<file path="src/rtl/pcpi_issue_unit_pkg.sv">
// Shared definitions for the PCPI issue unit: FSM state type, RISC-V opcode
// constants and instruction field getters.
package pcpi_issue_unit_pkg;

    typedef enum logic [2:0] {
        ST_IDLE,
        ST_ISSUE,
        ST_WB,
        ST_TRAP,
        ST_DRAIN
    } issue_state_t;

    localparam logic [6:0] OPCODE_OP      = 7'b0110011;
    localparam logic [6:0] OPCODE_CUSTOM3 = 7'b1111011;
    localparam logic [6:0] FUNC7_MULDIV   = 7'b0000001;

    function automatic logic [4:0] insn_rd(input logic [31:0] insn);
        return insn[11:7];
    endfunction

    function automatic logic [2:0] insn_funct3(input logic [31:0] insn);
        return insn[14:12];
    endfunction

    function automatic logic [6:0] insn_opcode(input logic [31:0] insn);
        return insn[6:0];
    endfunction

    function automatic logic [6:0] insn_funct7(input logic [31:0] insn);
        return insn[31:25];
    endfunction

endpackage

</file>
<file path="src/rtl/pcpi_issue_unit_if.sv">
// PCPI co-processor bus. The issue unit is the master; the co-processor is the slave.
interface pcpi_issue_unit_if;

    logic        pcpi_valid;
    logic [31:0] pcpi_insn;
    logic [31:0] pcpi_rs1;
    logic [31:0] pcpi_rs2;
    logic        pcpi_ready;
    logic        pcpi_wr;
    logic [31:0] pcpi_rd;
    logic        pcpi_busy;

    modport master (
        output pcpi_valid, pcpi_insn, pcpi_rs1, pcpi_rs2,
        input  pcpi_ready, pcpi_wr, pcpi_rd, pcpi_busy
    );

    modport slave (
        input  pcpi_valid, pcpi_insn, pcpi_rs1, pcpi_rs2,
        output pcpi_ready, pcpi_wr, pcpi_rd, pcpi_busy
    );

endinterface

</file>
<file path="src/rtl/pcpi_issue_unit_watchdog.sv">
// Idle-cycle watchdog: counts enabled cycles since the last clear and flags
// expiry in the cycle the count sits at TIMEOUT_CYCLES-1.
module pcpi_watchdog #(
    parameter int TIMEOUT_CYCLES = 16
) (
    input  logic clk,
    input  logic resetn,
    input  logic clear,
    input  logic enable,
    output logic expired
);

    localparam int CW = (TIMEOUT_CYCLES > 2) ? $clog2(TIMEOUT_CYCLES) : 1;
    localparam logic [CW-1:0] LIMIT = CW'(TIMEOUT_CYCLES - 1);

    logic [CW-1:0] count;

    assign expired = enable && (count == LIMIT);

    always_ff @(posedge clk or negedge resetn) begin
        if (!resetn) begin
            count <= '0;
        end else if (clear) begin
            count <= '0;
        end else if (enable && !expired) begin
            count <= count + CW'(1);
        end
    end

endmodule

</file>
<file path="src/rtl/pcpi_issue_unit.sv">
// PCPI initiator: issues one instruction at a time to the co-processor and
// turns the response into a register write-back or an illegal-instruction trap.
module pcpi_issue_unit
    import pcpi_issue_unit_pkg::*;
#(
    parameter int TIMEOUT_CYCLES = 16,
    parameter int CNT_WIDTH      = 32
) (
    input  logic                 clk,
    input  logic                 resetn,
    input  logic                 req_valid,
    output logic                 req_ready,
    input  logic [31:0]          req_insn,
    input  logic [31:0]          req_rs1,
    input  logic [31:0]          req_rs2,
    input  logic                 flush,
    pcpi_issue_unit_if.master    pcpi,
    output logic                 wb_valid,
    input  logic                 wb_ready,
    output logic                 wb_we,
    output logic [4:0]           wb_rd_idx,
    output logic [31:0]          wb_data,
    output logic                 trap_valid,
    input  logic                 trap_ack,
    output logic [31:0]          trap_insn,
    output logic [CNT_WIDTH-1:0] retire_cnt,
    output logic [CNT_WIDTH-1:0] trap_cnt
);

    issue_state_t state_q, next_state;

    logic        valid_q;
    logic [31:0] insn_q, rs1_q, rs2_q;
    logic        we_q;
    logic [4:0]  idx_q;
    logic [31:0] data_q;
    logic [CNT_WIDTH-1:0] retire_q, trap_q;

    logic wd_clear, wd_enable, wd_expired;

    pcpi_watchdog #(
        .TIMEOUT_CYCLES(TIMEOUT_CYCLES)
    ) u_watchdog (
        .clk    (clk),
        .resetn (resetn),
        .clear  (wd_clear),
        .enable (wd_enable),
        .expired(wd_expired)
    );

    always_ff @(posedge clk or negedge resetn) begin
        if (!resetn) begin
            state_q <= ST_IDLE;
        end else begin
            state_q <= next_state;
        end
    end

    // Busy cycles restart the watchdog; a flush while issuing restarts it for the drain window.
    always_comb begin
        next_state = state_q;
        wd_clear   = 1'b0;
        wd_enable  = 1'b0;
        case (state_q)
            ST_IDLE: begin
                wd_clear = 1'b1;
                if (req_valid && !flush) begin
                    next_state = ST_ISSUE;
                end
            end
            ST_ISSUE: begin
                wd_clear  = pcpi.pcpi_busy || flush;
                wd_enable = !pcpi.pcpi_busy && !flush;
                if (flush) begin
                    next_state = ST_DRAIN;
                end else if (pcpi.pcpi_ready) begin
                    next_state = ST_WB;
                end else if (wd_expired) begin
                    next_state = ST_TRAP;
                end
            end
            ST_DRAIN: begin
                wd_clear  = pcpi.pcpi_busy;
                wd_enable = !pcpi.pcpi_busy;
                if (pcpi.pcpi_ready || wd_expired) begin
                    next_state = ST_IDLE;
                end
            end
            ST_WB: begin
                if (flush || wb_ready) begin
                    next_state = ST_IDLE;
                end
            end
            ST_TRAP: begin
                if (flush || trap_ack) begin
                    next_state = ST_IDLE;
                end
            end
            default: next_state = ST_IDLE;
        endcase
    end

    always_ff @(posedge clk or negedge resetn) begin
        if (!resetn) begin
            valid_q  <= 1'b0;
            insn_q   <= '0;
            rs1_q    <= '0;
            rs2_q    <= '0;
            we_q     <= 1'b0;
            idx_q    <= '0;
            data_q   <= '0;
            retire_q <= '0;
            trap_q   <= '0;
        end else begin
            valid_q <= (next_state == ST_ISSUE);
            if (state_q == ST_IDLE && next_state == ST_ISSUE) begin
                insn_q <= req_insn;
                rs1_q  <= req_rs1;
                rs2_q  <= req_rs2;
            end
            if (state_q == ST_ISSUE && next_state == ST_WB) begin
                data_q <= pcpi.pcpi_rd;
                we_q   <= pcpi.pcpi_wr && (insn_rd(insn_q) != 5'd0);
                idx_q  <= insn_rd(insn_q);
            end
            // A flush abandons the offer, so it must not be counted.
            if (state_q == ST_WB && wb_ready && !flush) begin
                retire_q <= retire_q + CNT_WIDTH'(1);
            end
            if (state_q == ST_TRAP && trap_ack && !flush) begin
                trap_q <= trap_q + CNT_WIDTH'(1);
            end
        end
    end

    assign req_ready       = (state_q == ST_IDLE);
    assign pcpi.pcpi_valid = valid_q;
    assign pcpi.pcpi_insn  = insn_q;
    assign pcpi.pcpi_rs1   = rs1_q;
    assign pcpi.pcpi_rs2   = rs2_q;
    assign wb_valid        = (state_q == ST_WB);
    assign wb_we           = we_q;
    assign wb_rd_idx       = idx_q;
    assign wb_data         = data_q;
    assign trap_valid      = (state_q == ST_TRAP);
    assign trap_insn       = trap_valid ? insn_q : 32'd0;
    assign retire_cnt      = retire_q;
    assign trap_cnt        = trap_q;

endmodule

</file>
<file path="src/flat_wrapper.sv">
// flat-port wrapper written by rule: the top's interface ports become plain ports
module pcpi_issue_unit_flat import pcpi_issue_unit_pkg::*;
#(
    parameter int TIMEOUT_CYCLES = 16,
    parameter int CNT_WIDTH      = 32
)
  (clk, resetn, req_valid, req_ready, req_insn, req_rs1, req_rs2, flush, wb_valid, wb_ready, wb_we, wb_rd_idx, wb_data, trap_valid, trap_ack, trap_insn, retire_cnt, trap_cnt, pcpi_pcpi_valid, pcpi_pcpi_insn, pcpi_pcpi_rs1, pcpi_pcpi_rs2, pcpi_pcpi_ready, pcpi_pcpi_wr, pcpi_pcpi_rd, pcpi_pcpi_busy);
  pcpi_issue_unit_if pcpi_i ();
  input  logic clk;
  input  logic resetn;
  input  logic req_valid;
  output logic req_ready;
  input  logic [31:0] req_insn;
  input  logic [31:0] req_rs1;
  input  logic [31:0] req_rs2;
  input  logic flush;
  output logic wb_valid;
  input  logic wb_ready;
  output logic wb_we;
  output logic [4:0] wb_rd_idx;
  output logic [31:0] wb_data;
  output logic trap_valid;
  input  logic trap_ack;
  output logic [31:0] trap_insn;
  output logic [CNT_WIDTH-1:0] retire_cnt;
  output logic [CNT_WIDTH-1:0] trap_cnt;
  output wire logic [$bits(pcpi_i.pcpi_valid)-1:0] pcpi_pcpi_valid;
  output wire logic [$bits(pcpi_i.pcpi_insn)-1:0] pcpi_pcpi_insn;
  output wire logic [$bits(pcpi_i.pcpi_rs1)-1:0] pcpi_pcpi_rs1;
  output wire logic [$bits(pcpi_i.pcpi_rs2)-1:0] pcpi_pcpi_rs2;
  input wire logic [$bits(pcpi_i.pcpi_ready)-1:0] pcpi_pcpi_ready;
  input wire logic [$bits(pcpi_i.pcpi_wr)-1:0] pcpi_pcpi_wr;
  input wire logic [$bits(pcpi_i.pcpi_rd)-1:0] pcpi_pcpi_rd;
  input wire logic [$bits(pcpi_i.pcpi_busy)-1:0] pcpi_pcpi_busy;
  assign pcpi_pcpi_valid = pcpi_i.pcpi_valid;
  assign pcpi_pcpi_insn = pcpi_i.pcpi_insn;
  assign pcpi_pcpi_rs1 = pcpi_i.pcpi_rs1;
  assign pcpi_pcpi_rs2 = pcpi_i.pcpi_rs2;
  assign pcpi_i.pcpi_ready = pcpi_pcpi_ready;
  assign pcpi_i.pcpi_wr = pcpi_pcpi_wr;
  assign pcpi_i.pcpi_rd = pcpi_pcpi_rd;
  assign pcpi_i.pcpi_busy = pcpi_pcpi_busy;
  pcpi_issue_unit #(.TIMEOUT_CYCLES(TIMEOUT_CYCLES), .CNT_WIDTH(CNT_WIDTH)) u_core (.clk(clk), .resetn(resetn), .req_valid(req_valid), .req_ready(req_ready), .req_insn(req_insn), .req_rs1(req_rs1), .req_rs2(req_rs2), .flush(flush), .pcpi(pcpi_i), .wb_valid(wb_valid), .wb_ready(wb_ready), .wb_we(wb_we), .wb_rd_idx(wb_rd_idx), .wb_data(wb_data), .trap_valid(trap_valid), .trap_ack(trap_ack), .trap_insn(trap_insn), .retire_cnt(retire_cnt), .trap_cnt(trap_cnt));
endmodule
</file>
<file path="config.mk">
export PLATFORM = ihp-sg13g2
export DESIGN_NAME = pcpi_issue_unit_flat
export DESIGN_NICKNAME = d
export VERILOG_FILES = /design/src/rtl/pcpi_issue_unit_pkg.sv /design/src/rtl/pcpi_issue_unit_if.sv /design/src/rtl/pcpi_issue_unit_watchdog.sv /design/src/rtl/pcpi_issue_unit.sv /design/src/flat_wrapper.sv
export SDC_FILE = /design/constraint.sdc
export NUM_CORES = 1
export LEC_CHECK = 0
export CAP_MARGIN = 20
export CORE_ASPECT_RATIO = 1.5
export CORE_MARGIN = 24
export CORE_UTILIZATION = 28
export DETAILED_ROUTE_END_ITERATION = 16
export DONT_BUFFER_PORTS = 1
export HOLD_SLACK_MARGIN = 0.12
export PLACE_DENSITY = 0.5
export SKIP_LAST_GASP = 1
export SLEW_MARGIN = 5
export SYNTH_ARGS = -nofsm -noshare
export SYNTH_HDL_FRONTEND = slang
export SYNTH_HIERARCHICAL = 1
export SYNTH_SLANG_ARGS = --single-unit
</file>
<file path="constraint.sdc">
create_clock -name clk -period 4.1 [get_ports clk]
set_input_delay 0 -clock clk [delete_from_list [all_inputs] [get_ports clk]]
set_output_delay 0 -clock clk [all_outputs]
set_load 0.01 [all_outputs]
</file>
[Yosys cells after proc, flatten, opt, wreduce, memory -nomap -nowiden]
Index checks and enable logic that the tools add are counted.
Cells by class
  add/sub/neg operators: 3
  equal/unequal tests: 7
  mux-type cells: 13
  reductions and logical operators: 21
Operator list (count)
  32-bit by 1-bit adder with 32-bit output (second input constant): 2
  32-bit 2-to-1 mux: 1
  3-bit 2-to-1 mux: 7
  3-bit one-hot mux with 5 select lines: 1
  1-bit logical AND: 11
  3-bit by 2-bit == test with 1-bit output (second input constant): 3
  4-bit 2-to-1 mux: 2
  3-bit by 1-bit == test with 1-bit output (second input constant): 2
  5-bit nonzero test: 1
  4-bit by 1-bit adder with 4-bit output (second input constant): 1
  4-bit == test (second input constant): 1
  1-bit logical OR: 4
  3-bit == test (second input constant): 1
  1-bit logical NOT: 3
  3-bit logical NOT: 1
  1-bit one-hot mux with 3 select lines: 1
  1-bit one-hot mux with 2 select lines: 1
  2-bit nonzero test: 1
Word-level totals
  register bits after elaboration: 206
  input port bits: 137
  output and inout port bits: 234
  logic and storage cells: 55

[Longest topological paths before layout]
Gate-level depths: netlist of run 1.
  depth after elaboration: 10
  gate-level depth with buffers: 12
  depth with buffers taken out: 11

[By module]
The synthesis of run 1 kept the hierarchy.
By module, submodules not included
  pcpi_issue_unit: instances 1, cells each 599, area an instance 15172.0 µm², sequential area each 9895.7 µm²
  pcpi_watchdog: instances 1, cells each 21, area an instance 352.0 µm², sequential area each 196.0 µm²

[Worst setup path before layout of run 1]
OpenSTA, ideal clock, no wires.
  kind: register to register
  start point: register u_core.state_q[0]
  end point: register u_core.valid_q (netlist: u_core/pcpi.pcpi_valid)
  library setup time: 0.118 ns
  arrival time: 1.231 ns
  data required time: 3.982 ns
  setup slack: 2.751 ns
  cell stages (with the launch flop): 13
  buffers on the path: 1
  period minus slack after synthesis: 1.349 ns
  cells stage by stage: dfrbpq_1 > buf_16 > nand2b_2 > nor2_1 > a21oi_1 > nor3_1 > nand3_1 > nor2_1 > nor3_1 > a21oi_1 > a21oi_1 > nor2_1 > nor2b_1
On the way
  word-level cells in the longest chain between the ends: 8
  elaborated cells between the ends (all ways): 17
  classes of those cells: eq/ne (5); mux (9); reduce/logical (3)
Ends and longest elaborated chain
  start: declaration: line pcpi_issue_unit.sv:30  | issue_state_t state_q, next_state;
  start signal: assignment: line pcpi_issue_unit.sv:55  | state_q <= next_state;
  3-bit == test or 3-bit by 1-bit == test with 1-bit output (tied branches): line pcpi_issue_unit.sv:64  | case (state_q)
  1-bit one-hot mux with 2 select lines (*): line pcpi_issue_unit.sv:64
  via u_core.wd_enable: line pcpi_issue_unit.sv:39  | logic wd_clear, wd_enable, wd_expired;
  1-bit logical AND (*): line pcpi_issue_unit_watchdog.sv:18  | assign expired = enable && (count == LIMIT);
  via u_core.wd_expired: line pcpi_issue_unit.sv:39
  3-bit 2-to-1 mux: line pcpi_issue_unit.sv:78  | end else if (wd_expired) begin
  3-bit 2-to-1 mux: line pcpi_issue_unit.sv:76  | end else if (pcpi.pcpi_ready) begin
  3-bit 2-to-1 mux: line pcpi_issue_unit.sv:74  | if (flush) begin
  3-bit one-hot mux with 5 select lines (*): line pcpi_issue_unit.sv:64
  3-bit by 1-bit == test with 1-bit output (*): line pcpi_issue_unit.sv:115  | valid_q <= (next_state == ST_ISSUE);
  end signal: assignment: line pcpi_issue_unit.sv:115
  end: declaration: line pcpi_issue_unit.sv:32  | logic valid_q;
The timed path passes the listed nets; every way through them passes the cells marked *.
A chain may end at the register's enable or synchronous reset.

[Worst setup path after layout of run 1]
  start point: register u_core.state_q[0]
  end point: register u_core.state_q[1]
On the way
  word-level cells in the longest chain between the ends: 7
  elaborated cells between the ends (all ways): 13
  classes of those cells: eq/ne (4); mux (6); reduce/logical (3)
Ends and longest elaborated chain (line)
  3-bit == test or 3-bit by 1-bit == test with 1-bit output (tied branches): pcpi_issue_unit.sv:64
  1-bit one-hot mux with 2 select lines (*): pcpi_issue_unit.sv:64
  via u_core.wd_enable: pcpi_issue_unit.sv:39
  1-bit logical AND (*): pcpi_issue_unit_watchdog.sv:18
  via u_core.wd_expired: pcpi_issue_unit.sv:39
  3-bit 2-to-1 mux: pcpi_issue_unit.sv:78
  3-bit 2-to-1 mux: pcpi_issue_unit.sv:76
  3-bit 2-to-1 mux: pcpi_issue_unit.sv:74
  3-bit one-hot mux with 5 select lines (*): pcpi_issue_unit.sv:64
  via u_core.next_state[1]: pcpi_issue_unit.sv:30
Marked as above.

==> results.json, run 1 <==
{
  "ant_nets": 0,
  "clock_tree.buffer_depth": 3,
  "clock_latency_ns": 0.25,
  "critPathCaptureType": "flip-flop",
  "dr_wl_metal4_um": 589,
  "dp_cells": 618,
  "final_common_cell": "dfrbpq_1",
  "fin_crit_ns": 2.19,
  "maxCapViolCount": 0,
  "cp_cell_sequence": "nand2b_2, nor2_1, a21oi_1, nor3_1, nand3_1, nor2_1, nor3_1, a21oi_1, a21oi_1, nor3_1, dlygate4sd3_1",
  "grt_pass1_vias": 5694,
  "grt_max_degree": 207,
  "wirelength_um": 37400,
  "postCtsHoldBufs": 131,
  "remaining_drc_errors": 0,
  "core.rowCount": 75,
  "routed-wl-metal3_um": 18500,
  "cellLeakagePower_nw": 2380,
  "critPathKind": "flip-flop to flip-flop",
  "tightest_slew_ns": 0.574,
  "whs_ns": -0.0882,
  "yosys_warnings": 5,
  "cp_data_arrival_time_ns": 2.32,
  "nets": 928,
  "postCtsSetupRepairBufs": 0,
  "nFillCells": 3188,
  "core_area_um2": 54400,
  "place_congestion": 0.633,
  "synthCells": 620,
  "drtIter0Drc": 220,
  "grt-ovfl-total": 0,
  "drv_fanout": 1,
  "grt_usage_pct": 5.89,
  "max-slew-margin-rel_pct": 77.1,
  "avgViaCountPerCell": 6.83,
  "start_util_pct": 28.5,
  "slowest_delay_ns": 0.39,
  "critPathLaunchType": "flip-flop",
  "place_area_um2": 15400,
  "netlist_area_um2": 15500,
  "ir_drop_mv": 5.06,
  "antenna_found_initial": 0,
  "cts.sinks": 206,
  "syn_area_per_cell_um2": 25.0,
  "critPathMaxFanout": 8,
  "io_pins": 371,
  "final_cells": 792,
  "hold_viol": 37,
  "htreeDepth": 2,
  "cp_slowest_cell": "dlygate4sd3_1",
  "drive_above_1_share_pct": 5.81,
  "hpwl_um": 28400,
  "cts_root_buf": "buf_16",
  "wl_metal2_um": 18300,
  "timing.fmax_ghz": 0.456,
  "period_share_pct": 53.5,
  "rsz0062_at_grt": "false",
  "power_density_nw_per_um2": 314,
  "power_mw": 6.04,
  "setup_slack_ns": 1.91,
  "violations": "negative hold slack, max-fanout violations",
  "routedWlPerCell_um": 47.3,
  "drt-pass1-iter-count": 7,
  "areaGrowthSynthToFinish_pct": 23.9,
  "clk_pin_slew_ns": 0.03,
  "status": "finished, violations left",
  "via_count": 5413,
  "hold_path_class": "input pin to asynchronous set/reset pin",
  "tritoncts": "built",
  "crit_required_ns": 4.23,
  "regArea_um2": 10100,
  "layout_common_cells": "dfrbpq_1 (206), dlygate4sd3_1 (139), mux2_1 (133)",
  "grt_first_pass_wirelength_um": 52600,
  "final_area_um2": 19200,
  "top_layer": "Metal4",
  "dp_slack_ns": 2.05,
  "postLayoutCoreUtil_pct": 35.4,
  "ctsResizeCount": 0,
  "drv_slew": 0,
  "ys_seq_elements": 206,
  "chipHeight_um": 336,
  "multiInputGateArea_um2": 5080,
  "numCtsBuffers": 31,
  "io_buffer_count": 0,
  "seq_area_frac_synth_pct": 65.0,
  "setup_tns_ns": 0,
  "n_antenna_cell": 0,
  "synth_fp_nets": 757,
  "taps": 0,
  "die_area_um2": 80800,
  "die_w_um": 240,
  "setup_violations": 0,
  "fin_skew_ns": 0.00491,
  "synth_cell_types": 32
}
[state kept, by name, summed over array words and instances, names as in the netlist, 3 cells and up]
register	count
u_core/pcpi.pcpi_insn	32
u_core/pcpi.pcpi_rs1	32
u_core/pcpi.pcpi_rs2	32
u_core/retire_cnt	32
u_core/trap_cnt	32
u_core/wb_data	32
u_core/wb_rd_idx	5
u_core/u_watchdog/count	4
u_core/state_q	3
[cells by family (layout without fill, tap and decap cells)]
logic type	Yosys count	in the layout	synth area share (%)
muxes	133	133	15.5
xor gates and xnor gates	64	64	5.98
AOI/OAI and AO/OA	10	10	0.631
buffers and inverters	37	209	2.28
and+or+nand+nor	170	170	10.6
DFF	206	206	65.0
[worst max-delay path: cells and delay by family, from the launching register on]
kind / cells / cell delay, ns
AOI/OAI and AO/OA: 3 / 0.29
DFF: 1 / 0.27
buffers and inverters: 1 / 0.39
and+or+nand+nor: 7 / 1.11
[layer usage]
metal   track usage (%)  up-vias
Metal2             13.7     2654
Metal5                0        -
Metal1                -     2662
Metal4           0.0430        0
Metal3             10.1       97
[layout make-up]
| class | instances | share of cell area, % |
|---|---|---|
| timing repair buffer | 168 | 13.1 |
| sequential | 206 | 52.4 |
| clock buffer | 33 | 7.78 |
| clock inverter | 1 | 0.0377 |
| inverter | 7 | 0.198 |
| multi-input combinational | 377 | 26.4 |
[Yosys cell counts (all sizes together)]
| cell type | number | share of area (%) |
|---|---|---|
| dfrbpq | 206 | 65 |
| or4 | 1 | 0.094 |
| or2 | 2 | 0.12 |
| nor4 | 6 | 0.63 |
| a21oi | 7 | 0.44 |
| nand2b | 3 | 0.21 |
| a22oi | 1 | 0.070 |
| xor2 | 12 | 1.1 |
| o21ai | 2 | 0.12 |
| xnor2 | 52 | 4.9 |
| nand2 | 27 | 1.3 |
| mux2 | 133 | 16 |
| and3 | 6 | 0.49 |
| nand3b | 1 | 0.082 |
| and4 | 7 | 0.67 |
| nand4 | 18 | 1.3 |
| inv | 7 | 0.25 |
| nor3 | 15 | 0.97 |
| and2 | 43 | 2.5 |
| nand3 | 27 | 1.6 |
| nor2 | 12 | 0.56 |
| nor2b | 2 | 0.12 |
| buf | 30 | 2.0 |
[power by group]
part / internal (mW) / switching [mW]
logic: 0.341 / 0.142
clock network: 1.17 / 0.578
registers: 3.38 / 0.420
[worst paths after layout]
| path | startpoint | to | slack, ns | depth (start not counted) |
|---|---|---|---|---|
| max | u_core/state_q[0] | u_core/state_q[1] | 1.91 | 11 |
| min | resetn | u_core/pcpi.pcpi_rs1[15] | -0.09 | 0 |
| max reg2reg | u_core/state_q[0] | u_core/state_q[1] | 1.91 | 11 |
| min reg2reg | u_core/trap_cnt[31] | u_core/trap_cnt[31] | 0.31 | 1 |
| max in group asynchronous | resetn | u_core/trap_cnt[30] | 3.54 | 2 |
| min in group clk | req_valid | u_core/pcpi.pcpi_rs1[15] | 0.20 | 3 |
Power figures use the tool's default switching activity.
==> run 2, diff against run 1 <==
ABC_AREA = 1   (was not set)
clock period = 2.1 ns   (was 4.1 ns; I/O delays follow)
==> run 2 against run 1 <==
Net effect: the flow finishes with violations (negative hold slack); clock-buffer cell count is the same; sequential power increased by 83%; final cell count increased by 13%; register-to-register slack got worse by 1.8 ns; worst hold slack improved by 0.0022 ns; synthesized cell count rose by 7.6%; area after synthesis fell by 1.1%; total power is 87% higher; highest routed layer unchanged.
==> results.json, run 2 <==
{
  "status": "finished, violations left",
  "netlist_top_cells_area": "dfrbpq_1 (66%), mux2_1 (15%), xnor2_1 (2.6%)",
  "numCtsBuffers": 31,
  "die_area_um2": 80100,
  "via_count": 5627,
  "max-slew-margin-rel_pct": 87.6,
  "cts_root_buf": "buf_16",
  "synth_xor_area_share_pct": 3.97,
  "remaining_drc_errors": 0,
  "drv_fanout": 0,
  "use_metal4_pct": 0.108,
  "power_mw": 11.3,
  "synth_mux_area_share_pct": 14.5,
  "multiInputGateArea_um2": 4830,
  "htreeDepth": 2,
  "synthMostInstantiatedCell": "dfrbpq_1",
  "whs_ns": -0.0859,
  "hpwl_um": 29200,
  "netlist_area_um2": 15400,
  "cts.sinks": 206,
  "grt_util_metal2_pct": 15.8,
  "crit_required_ns": 2.23,
  "power_density_nw_per_um2": 576,
  "setup_violations": 0,
  "critPathKind": "flip-flop to flip-flop",
  "period_share_pct": 92.7,
  "rsz0062_at_grt": "true",
  "critPathLaunchType": "flip-flop",
  "synth_fp_nets": 804,
  "cellLeakagePower_nw": 2340,
  "fin_crit_ns": 1.95,
  "drive_above_1_share_pct": 7.37,
  "synthCells": 667,
  "fin_skew_ns": 0.00376,
  "nets": 1031,
  "ant_nets": 0,
  "core_area_um2": 54200,
  "start_util_pct": 28.3,
  "place_congestion": 0.579,
  "io_buffer_count": 0,
  "core.rowCount": 75,
  "areaGrowthSynthToFinish_pct": 27.7,
  "grt-ovfl-total": 0,
  "regArea_um2": 10100,
  "setup_tns_ns": 0,
  "top_usage_layer": "Metal2",
  "nFillCells": 3204,
  "taps": 0,
  "layout_common_cells": "dfrbpq_1 (206), dlygate4sd3_1 (144), mux2_1 (123)",
  "syn_area_per_cell_um2": 23.0,
  "synth_compound_area_share_pct": 2.14,
  "seq_area_frac_synth_pct": 65.7,
  "grt_pass1_vias": 6005,
  "drt-pass1-iter-count": 4,
  "die_w_um": 239,
  "chipHeight_um": 335,
  "synthSimpleGateAreaFrac_pct": 10.7,
  "synth_cell_types": 23,
  "clock_tree.buffer_depth": 3,
  "tritoncts": "built",
  "yosys_warnings": 5,
  "timing.fmax_ghz": 0.514,
  "cp_data_arrival_time_ns": 2.08,
  "synth_comb_area_leader": "multiplexers",
  "use_metal3_pct": 9.64,
  "synth_top_flop_cell": "dfrbpq_1",
  "drtIter0Drc": 283,
  "routedWlPerCell_um": 44.0,
  "grt_first_pass_wirelength_um": 54300,
  "grt_max_degree": 104,
  "clk_pin_slew_ns": 0.03,
  "ir_drop_mv": 5.69,
  "grt_usage_pct": 6.23,
  "ys_seq_elements": 206,
  "wirelength_um": 39400,
  "drv_slew": 0,
  "hold_viol": 58,
  "synth_top_area_share_pct": 65.7,
  "maxCapViolCount": 0,
  "avgViaCountPerCell": 6.29,
  "tightest_slew_ns": 0.311,
  "final_common_cell": "dfrbpq_1",
  "yosys-top-cells-count": "dfrbpq_1 (206), mux2_1 (123), inv_1 (53)",
  "critPathMaxFanout": 7,
  "rr_worst_depth": 14,
  "antenna_found_initial": 1,
  "clock_latency_ns": 0.25,
  "io_pins": 371,
  "violations": "negative hold slack",
  "hold_path_class": "input pin to asynchronous set/reset pin",
  "critPathCaptureType": "flip-flop",
  "n_antenna_cell": 0,
  "yosysTopAreaCell": "dfrbpq_1"
}
==> run 2: changes by cell type in the layout (fill, tap and decap cells not counted), sizes merged, moves of 7 or more <==
cell and change:
inv +47, and2 -43, buf +42, nor2b +42
xnor2 -24, nand2 +23, nor2 +23, a21oi +18
mux2 -10, o21ai +8, and4 -7, nand4 -7
==> run 2: per-layer routing <==
metal | vias up | wire [um]
Metal5 | - | 0
Metal1 | 2853 | -
Metal4 | 0 | 872
Metal2 | 2715 | 21200
Metal3 | 59 | 17300
==> run 2: cells by family (layout without fill, tap and decap cells) <==
logic type	count (synthesis)	in the layout
and+or+nand+nor	185	185
DFF	206	206
muxes	123	123
xor gates and xnor gates	42	42
AOI/OAI and AO/OA	36	36
buffers and inverters	75	303
==> run 2: path summary, 6_finish.rpt <==
kind,from,end,slack [ns]
hold reg to reg,u_core/u_watchdog/count[2],u_core/u_watchdog/count[2],0.29
setup reg to reg,u_core/state_q[1],u_core/wb_data[23],0.15
min in group clk,req_valid,u_core/pcpi.pcpi_insn[8],0.18
setup / recovery,u_core/state_q[1],u_core/wb_data[23],0.15
hold / removal,resetn,u_core/wb_we,-0.09
max in group asynchronous,resetn,u_core/retire_cnt[30],0.33
==> run 2: stage by stage <==
step / cell area (um^2) / utilization, % / std cells / setup slack [ns]
floorplan: 15400 / - / 667 / 0.161
global route: 19600 / 36.2 / 895 / -0.0275
detailed placement: 15600 / 28.8 / 697 / 0.142
CTS: 19400 / 35.9 / 875 / 0.0520
finish: 19600 / 36.2 / 895 / 0.153
global placement: 15600 / 28.8 / 697 / 0.185
==> run 2: repair_timing <==
action                                 4_1_cts  5_1_grt
resized for setup                            0        8
setup endpoints to repair                    0       22
hold buffers                               144        0
setup buffers                                0        1
endpoints found under the hold margin      207        0
==> run 2: cell type report <==
cell class	instances	share of cell area [%]
multi-input combinational	386	24.6
timing repair buffer	215	14.8
inverter	54	1.51
clock inverter	1	0.0370
clock buffer	33	7.63
sequential	206	51.5
==> run 2: worst max-delay path: stages (launching register included) <==
cell and delay, ns:
dfrbpq_1 0.20, inv_1 0.07, nor3_1 0.12, buf_2 0.14, inv_1 0.05, nor2_1 0.07
inv_1 0.06, nand3_1 0.04, dlygate4sd3_1 0.37, nand2_1 0.09, nand4_1 0.08, buf_4 0.14
buf_2 0.12, buf_2 0.12, mux2_1 0.16
==> run 2: power breakdown <==
| part | internal (mW) | switching [mW] |
|---|---|---|
| Combinational | 0.622 | 0.281 |
| Clock | 2.29 | 1.17 |
| Sequential | 6.31 | 0.635 |
| Total | 9.21 | 2.08 |
==> run 3, diff against run 2 <==
CELL_PAD_IN_SITES_DETAIL_PLACEMENT = 1   (was not set)
CELL_PAD_IN_SITES_GLOBAL_PLACEMENT = 2   (was not set)
PLACE_DENSITY = 0.66   (was 0.5)
==> run 3 against run 2 <==
Net effect: the flow still finishes with violations (negative hold slack); global-route usage is 0.35 points higher; first-iteration DRC count fell by 24%; sequential cell count is the same; critical path depth rose by 1; register-to-register slack better by 0.08 ns; final cell count grew 0.11%; routed wire length rose by 4.8%; clock-buffer cell count unchanged; final area grew 0.16%; maximum frequency up 4.2%; combinational power about the same; core utilization grew 0.057 points.
==> results.json, run 3 (synthesized netlist as in run 2, its figures left out) <==
{
  "status": "finished, violations left",
  "violations": "negative hold slack",
  "seqPwrFrac_pct": 61.4,
  "taps": 0,
  "regArea_um2": 10100,
  "crit_required_ns": 2.23,
  "wl_metal2_um": 22800,
  "switchingPower_mw": 2.09,
  "avgViaCountPerCell": 6.33,
  "remaining_drc_errors": 0,
  "cellLeakagePower_nw": 2260,
  "grt_usage_pct": 6.59,
  "pwr-share-comb_pct": 8.0,
  "core_area_um2": 54200,
  "die_w_um": 239,
  "critPathLaunchType": "flip-flop",
  "setup_violations": 0,
  "power.internal_mw": 9.21,
  "maxCapViolCount": 0,
  "core.rowCount": 75,
  "period_share_pct": 89.0,
  "critPathMaxFanout": 5,
  "critPathKind": "flip-flop to flip-flop",
  "htreeDepth": 2,
  "drv_fanout": 0,
  "drt-pass1-iter-count": 4,
  "wirelength_um": 41300,
  "hold_viol": 67,
  "antenna_found_initial": 0,
  "final_common_cell": "dfrbpq_1",
  "via_count": 5675,
  "timing.fmax_ghz": 0.535,
  "tightest_slew_ns": 0.280,
  "drive_above_1_share_pct": 7.14,
  "fin_crit_ns": 1.87,
  "ant_nets": 0,
  "p_sw_share_pct": 18.5,
  "layout_common_cells": "dfrbpq_1 (206), dlygate4sd3_1 (147), mux2_1 (123)",
  "drv_slew": 0,
  "top_layer": "Metal4",
  "n_antenna_cell": 0,
  "nets": 1032,
  "hold_path_class": "input pin to asynchronous set/reset pin",
  "clk_pin_slew_ns": 0.03,
  "routed-wl-metal3_um": 17800,
  "grt-ovfl-total": 0,
  "critPathCaptureType": "flip-flop",
  "max-slew-margin-rel_pct": 88.8,
  "rsz0062_at_grt": "true",
  "clock_tree.buffer_depth": 3,
  "chipHeight_um": 335,
  "place_congestion": 0.575,
  "areaGrowthSynthToFinish_pct": 27.9,
  "tritoncts": "built",
  "power_density_nw_per_um2": 576,
  "drtIter0Drc": 215,
  "postLayoutCoreUtil_pct": 36.3,
  "dr_wl_metal4_um": 600,
  "grt_max_degree": 109,
  "nFillCells": 3474,
  "start_util_pct": 28.3,
  "clock_latency_ns": 0.25,
  "multiInputGateArea_um2": 4830,
  "io_buffer_count": 0,
  "die_area_um2": 80100,
  "routedWlPerCell_um": 46.1,
  "fin_skew_ns": 0.00496,
  "whs_ns": -0.0863,
  "reg2reg_slack_ns": 0.23,
  "numCtsBuffers": 31,
  "io_pins": 371,
  "hpwl_um": 29600,
  "grt_first_pass_wirelength_um": 57400,
  "cts_root_buf": "buf_16",
  "ir_drop_mv": 11.7,
  "grt_pass1_vias": 6165,
  "cp_data_arrival_time_ns": 2.00,
  "cts.sinks": 206,
  "clock_power_share_pct": 30.5
}
## run 3: worst paths after layout
kind                                             from                    endpoint  cells after the start
max                                 u_core/state_q[1]         u_core/trap_cnt[30]                     15
min                                            resetn    u_core/pcpi.pcpi_rs1[20]                      0
max reg2reg                         u_core/state_q[1]         u_core/trap_cnt[30]                     15
min reg2reg                u_core/u_watchdog/count[2]  u_core/u_watchdog/count[2]                      2
max in group asynchronous                      resetn         u_core/trap_cnt[23]                      4
min in group clk                            req_valid    u_core/pcpi.pcpi_insn[2]                      3
## run 3: per-layer routing
layer   track usage [%]  vias to the layer above
Metal1                -                     2862
Metal2             16.9                     2781
Metal3             10.1                       32
Metal4           0.0917                        0
Metal5                0                        -
## run 3: per-stage QoR
| stage | TNS [ns] | cells | total power [mW] | setup slack [ns] | instance area [um^2] |
|---|---|---|---|---|---|
| global placement | 0 | 695 | 7.67 | 0.181 | 15600 |
| CTS | 0 | 876 | 11.4 | 0.0918 | 19500 |
| global route | -0.0646 | 896 | 11.7 | -0.0342 | 19600 |
| detailed placement | 0 | 695 | 7.68 | 0.113 | 15600 |
| finish | 0 | 896 | 11.3 | 0.232 | 19600 |
| floorplan | 0 | 667 | 7.30 | 0.161 | 15400 |
## run 3: what timing repair did
action | CTS | global route
setup buffers | 0 | 6
hold endpoints to repair | 218 | 0
hold buffers | 147 | 0
gates resized for setup | 0 | 4
setup endpoints to repair | 0 | 7
## run 3: area by class of cell
class	count	share of cell area, %
Clock buffer	33	7.62
Clock inverter	1	0.0369
Inverter	54	1.51
Multi-Input combinational cell	386	24.6
Sequential cell	206	51.4
Timing Repair Buffer	216	14.9
## run 3: critical path: stages, from the launching register on
cell,delay (ns)
dfrbpq_1,0.20
inv_1,0.06
nor3_1,0.12
nand3_1,0.13
buf_2,0.13
nor2_2,0.07
nand2_2,0.07
nor2b_1,0.10
nand2_1,0.10
nor3_2,0.12
nand2_2,0.08
nor2_2,0.08
nand2_2,0.09
nor3_2,0.14
nand3_1,0.14
xnor2_1,0.11
## run 3: power groups by stage
stage	Sequential (mW)	Combinational [mW]	Clock, mW
5_1_grt	7.04	0.992	3.66
4_1_cts	6.98	0.898	3.51
3_5_place_dp	7.01	0.676	0
2_1_floorplan	6.73	0.570	0
6_report	6.95	0.906	3.45
3_3_place_gp	7.02	0.654	0
